===== config.mk =====
export PLATFORM = asap7
export DESIGN_NAME = regfile_mp
export DESIGN_NICKNAME = d
export VERILOG_FILES = /design/src/rtl/regfile_mp.sv
export SDC_FILE = /design/constraint.sdc
export NUM_CORES = 2
export LEC_CHECK = 0
export BUFFER_PORTS_ARGS = -buffer_cell BUFx2_ASAP7_75t_R
export CORE_ASPECT_RATIO = 1.1
export CORE_MARGIN = 2.5
export CORE_UTILIZATION = 49
export CORNER = TC
export CTS_CLUSTER_SIZE = 20
export DETAILED_ROUTE_END_ITERATION = 10
export HOLD_SLACK_MARGIN = 3.0
export PLACE_DENSITY = 0.67
export SETUP_SLACK_MARGIN = 30.0
export SYNTH_ARGS = -nofsm -noshare
export SYNTH_HDL_FRONTEND = slang
export SYNTH_SLANG_ARGS = --single-unit

===== constraint.sdc =====
# times in ps, capacitances in fF
create_clock -name clk -period 847 [get_ports clk]
set_clock_uncertainty 5 [all_clocks]
set_input_delay 84.7 -clock clk [delete_from_list [all_inputs] [get_ports clk]]
set_output_delay 84.7 -clock clk [all_outputs]
set_load 1 [all_outputs]

===== src/rtl/regfile_mp.sv =====
`default_nettype none
// ============================================================================
// Module      : regfile_mp
// Description : Parametrised multi-port integer register file with a
//               per-register write-pending scoreboard. Register 0 reads as
//               zero, optional same-cycle write-to-read bypass.
// Revision    : 1.0 - initial release
// ============================================================================
module regfile_mp #(
    parameter int XLEN   = 32,
    parameter int NREGS  = 32,
    parameter int NREAD  = 2,
    parameter int NWRITE = 1,
    parameter int BYPASS = 1,
    parameter int AW     = $clog2(NREGS)
) (
    input  logic                    clk,
    input  logic                    rst,
    input  logic [NREAD*AW-1:0]     raddr,
    output logic [NREAD*XLEN-1:0]   rdata,
    output logic [NREAD-1:0]        rbusy,
    input  logic [NWRITE-1:0]       we,
    input  logic [NWRITE*AW-1:0]    waddr,
    input  logic [NWRITE*XLEN-1:0]  wdata,
    input  logic                    rsv_valid,
    input  logic [AW-1:0]           rsv_addr,
    output logic                    rsv_ok,
    output logic [NREGS-1:0]        pending
);

    // Entry 0 is held at zero permanently so every read path can index the
    // full address range without a special-case out-of-range slot.
    logic [XLEN-1:0]  mem_q      [NREGS];
    logic [XLEN-1:0]  mem_d      [NREGS];
    logic [NREGS-1:0] pending_q;
    logic [NREGS-1:0] pending_d;

    // Per-address view of this cycle's writes: hit flag and winning data.
    logic [NREGS-1:0] w_hit;
    logic [XLEN-1:0]  w_hit_data [NREGS];

    // Resolve write ports per address; later (higher-index) ports override.
    always_comb begin
        w_hit = '0;
        for (int a = 0; a < NREGS; a++) begin
            w_hit_data[a] = '0;
        end
        for (int j = 0; j < NWRITE; j++) begin
            if (we[j]) begin
                w_hit[waddr[j*AW +: AW]]      = 1'b1;
                w_hit_data[waddr[j*AW +: AW]] = wdata[j*XLEN +: XLEN];
            end
        end
    end

    // A reservation is granted if the target is free, is x0, or is being
    // released by a writeback in this same cycle.
    always_comb begin
        rsv_ok = rsv_valid && !rst &&
                 ((rsv_addr == '0) || !pending_q[rsv_addr] || w_hit[rsv_addr]);
    end

    // Next-state for storage and pending bits; a same-cycle reservation wins
    // over the write's clear because the new owner supersedes the old one.
    always_comb begin
        mem_d[0]     = '0;
        pending_d    = '0;
        for (int a = 1; a < NREGS; a++) begin
            mem_d[a]     = w_hit[a] ? w_hit_data[a] : mem_q[a];
            pending_d[a] = (pending_q[a] & ~w_hit[a]) |
                           (rsv_ok && (rsv_addr == AW'(a)));
        end
    end

    // State registers with synchronous reset overriding any same-cycle update.
    always_ff @(posedge clk) begin
        if (rst) begin
            pending_q <= '0;
            for (int a = 0; a < NREGS; a++) begin
                mem_q[a] <= '0;
            end
        end else begin
            pending_q <= pending_d;
            for (int a = 0; a < NREGS; a++) begin
                mem_q[a] <= mem_d[a];
            end
        end
    end

    assign pending = pending_q;

    // Read ports: zero for x0, bypassed write data when enabled, else storage.
    for (genvar i = 0; i < NREAD; i++) begin : g_rd
        logic [AW-1:0] w_ra;
        assign w_ra = raddr[i*AW +: AW];

        // Data and busy for one read port.
        always_comb begin
            if (w_ra == '0) begin
                rdata[i*XLEN +: XLEN] = '0;
            end else if ((BYPASS != 0) && w_hit[w_ra]) begin
                rdata[i*XLEN +: XLEN] = w_hit_data[w_ra];
            end else begin
                rdata[i*XLEN +: XLEN] = mem_q[w_ra];
            end
            rbusy[i] = pending_q[w_ra] & ~((BYPASS != 0) & w_hit[w_ra]);
        end
    end

endmodule
`default_nettype wire


==> flow_summary.rst <==
.. list-table::
   :header-rows: 1

   * - Metric
     - Value
   * - Share of the synthesized area in the top cell type
     - a little under a third
   * - Critical Path, Cell by Cell
     - BUFx8, BUFx24, BUFx10, OA211x2, OR3x1, OA211x2, OR3x1, OA211x2, OA21x2, BUFx2
   * - Filler cell count
     - 9746
   * - Wirelength per Cell
     - 4.11 µm
   * - Final critical path time including I/O delays and setup
     - 746 ps
   * - Most area-hungry cell type in the Yosys netlist
     - DFFHQNx1
   * - First-iteration detailed-routing DRC count
     - approximately 2600
   * - Wire length of the first global-routing pass
     - 45400 µm
   * - Combinational family with the most area after synthesis
     - compound AO/OA/AOI/OAI gates
   * - Starting density of the core
     - around half
   * - I/O pin cnt
     - about 160
   * - Clock tree from TritonCTS
     - built
   * - Power per unit of standard cell area
     - about 3500 nW/µm²
   * - CTS Buf Count
     - 59
   * - Final Net Count
     - between 7000 and 8000
   * - Max Cap Violations
     - 0
   * - Ys flop type
     - DFFHQNx1
   * - Setup TNS after final layout
     - 0 ps
   * - Complex-gate fraction of the synthesized area
     - a little over a third
   * - Via-per-instance ratio
     - a little over 10
   * - Relative slew margins
     - -24.8%
   * - Placeable core region
     - 1930 µm²
   * - Placed Cells incl. Taps
     - ~8000
   * - Max Buffers Root-to-Sink
     - 3
   * - Die Height
     - just over 50 µm
   * - Critical path fanouts, max
     - between 100 and 150
   * - Overall die width
     - approximately 47 µm
   * - Type of the worst setup path
     - input port to output pin
   * - Port Buffer Count
     - about 150
   * - Number of distinct library cells after synthesis
     - 46
   * - Area share of xor/xnor cells in the synthesized design
     - 0.102%
   * - Most common library cells after synthesis
     - OA211x2, NAND2x1, DFFHQNx1
   * - Overall routing resource usage
     - about 16%
   * - Fin. max-slew vios
     - a little over 100
   * - Synthesized area per cell
     - approximately 0.12 µm²
   * - First-pass DRT Iterations
     - 7
   * - Leakage component of the power
     - 926 nW
   * - Antenna diode instance count
     - 0
   * - Slowest Stage Delay on Critical Path
     - 85 ps
   * - Result of the run
     - finished with violations
   * - Worst reg2reg setup slack
     - around 510 ps
   * - Number of cell rows
     - 170
   * - Fin crit share
     - about nine tenths
   * - Number of instances resized during post-cts repair
     - 0
   * - Share of synthesized flip-flops with an asynchronous set or reset
     - 0%
   * - Warning count from the yosys run
     - 1
   * - Final setup vio count
     - 0
   * - Leftover overflow at the end of global routing
     - 0
   * - Worst R2R End
     - pending[20]
   * - Max H-tree Level
     - 2
   * - Residual DRC count
     - 0
   * - Hpwl dp
     - between 15000 and 20000 µm
   * - Share of synthesized cell area in full adder, half adder and majority cells
     - 0%
   * - Origin of the critical flop-to-flop path
     - pending[31]
   * - Arrival time worst endpoint
     - around 660 ps
   * - Cell at the root of the clock tree
     - BUFx16f
   * - Top achievable clock speed
     - ~1300 MHz
   * - Count of mapped cells out of synthesis
     - just over 8000
   * - Cell depth of the worst flop-to-flop path
     - 7
   * - Maximum vdd drop
     - 2990 µV
   * - Cell with the largest stage delay on the worst path
     - BUFx10
   * - Number of nets in the synthesized netlist
     - between 8000 and 9000
   * - Setup repair after global routing missed its margin
     - false
   * - Largest cells by area after synthesis
     - DFFHQNx1, OA211x2, NAND2x1
   * - Fraction of layout instances using a drive strength above 1
     - a little over a third
   * - Pin count of the biggest net entering global routing
     - about 170
   * - Sequential element share of the synthesized area
     - ~31%
   * - Worst setup path start
     - raddr[0]
   * - Global placement routability congestion
     - around 0.63
   * - Count of clock tree sinks
     - between 1000 and 1500
   * - Cell repeated most along the worst path
     - OA211x2
   * - ANT nets after route
     - 0
   * - Routed vias
     - between 80000 and 90000
   * - Endpoint kind of the worst setup timing path
     - output pin
   * - Number of buffers added for setup after CTS
     - 0
   * - Post-Synthesis Cell Area
     - around 950 µm²
   * - Data required time of the worst path
     - approximately 760 ps
   * - Number of synthesized register bits
     - approximately 1000
   * - Number of standard cells in the layout, taps in and fillers out
     - about 8100
   * - CP startpoint kind
     - input port
   * - Quantity of hold-fixing buffers added after cts
     - 0
   * - Aggregate routed wire length
     - 33200 µm
   * - Simple-gate share of the synthesized area
     - about a fifth
   * - Hold/Removal Path Class
     - input port to register
   * - Insertion delay of the later-clocked pin in the worst-skew pair
     - a little over 100 ps
   * - Violated checks
     - max-slew violations
   * - Die outline area
     - ~2400 µm²
   * - CTS clock-pin slew for the worst setup and hold paths
     - 16 ps
   * - Number of failing hold endpoints at the final stage
     - 0
   * - CP Capture Point
     - rdata[8]
   * - Number of global-route vias before repair
     - a little under 70000
   * - Slew of the pin with the lowest slew margin
     - ~400 ps
   * - Area growth syn-to-layout
     - -0.125%
   * - Most instantiated library cell after synthesis
     - OA211x2
## cells in the final DEF (no fill, tap or decap), drive strengths merged, types with 151 or more instances in the layout
master and instances:
OA211 1934, NAND2 1248, DFFHQN 1023, AO21 960, INV 787, BUF 389, OR3 361, AND3 206
NOR2 198, OA21 151
## per-stage QoR
step                cell area [µm²]  hold WS, ps  worst slack [ps]  total power, mW  utilization (%)
global route                    953         12.0               135             3.33             49.4
global placement                923         73.3               195             2.07             47.9
floorplan                       954         71.1               375             1.97                -
CTS                             951         3.42               195             3.26             49.3
finish                          953         16.8               101             3.29             49.4
detailed placement              923         73.4               195             2.08             47.9
## cells by family (layout without fill, tap and decap cells)
logic type             count (synthesis)  after routing
AO/OA/AOI/OAI                       3213           3213
XOR/XNOR                               6              6
buffers and inverters               1764           1177
flip-flops                          1023           1023
other                                  1              1
AND/OR/NAND/NOR                     2248           2248
## registers in the layout, indices dropped and copies added, names as in the netlist
signal,cells
mem_q,992
pending,31
## worst max-delay path: cells and delay by family
kind | cells | cell delay, ps
buffers and inverters | 4 | 188
AND/OR/NAND/NOR | 2 | 62
AO/OA/AOI/OAI | 4 | 173
## worst min path at each step
stage                 from          end  slack (ps)  cells after the start
4_1_cts        rsv_addr[4]   pending[6]           3                      3
5_1_grt        rsv_addr[4]   pending[6]          12                      3
6_report       rsv_addr[4]   pending[6]          17                      3
2_1_floorplan  pending[28]  pending[28]          71                      2
3_3_place_gp    pending[1]   pending[1]          73                      3
3_5_place_dp    pending[4]   pending[4]          73                      3
## cell type report
| type | count | area (µm²) | share of cell area (%) |
|---|---|---|---|
| Timing Repair Buffer | 314 | 30.8 | 3.24 |
| Clock inverter | 6 | 0.831 | 0.0872 |
| Tie cell | 1 | 0.0437 | 0.00459 |
| Sequential cell | 1023 | 298 | 31.3 |
| Clock buffer | 75 | 27.0 | 2.83 |
| Tap cell | 426 | 12.4 | 1.30 |
| Inverter | 782 | 34.5 | 3.62 |
| Multi-Input combinational cell | 5467 | 549 | 57.6 |
## power by group
part | switching, mW | internal, mW | leakage [nW] | total, mW
clock network | 0.529 | 0.716 | 44.3 | 1.24
logic | 0.341 | 0.232 | 658 | 0.573
registers | 0.0144 | 1.46 | 224 | 1.48
total | 0.884 | 2.41 | 926 | 3.29
## metal layers
metal  track usage (%)  vias to the layer above  wire (µm)
M2                34.8                    45900      10200
M3                30.9                     9062      15500
M5                2.90                       47        980
M1                   -                    28000          -
M6              0.0787                       10         50
M7              0.0803                        -         22
M4                6.93                      739       6460
No activity file was read; power rests on OpenSTA's default activity.
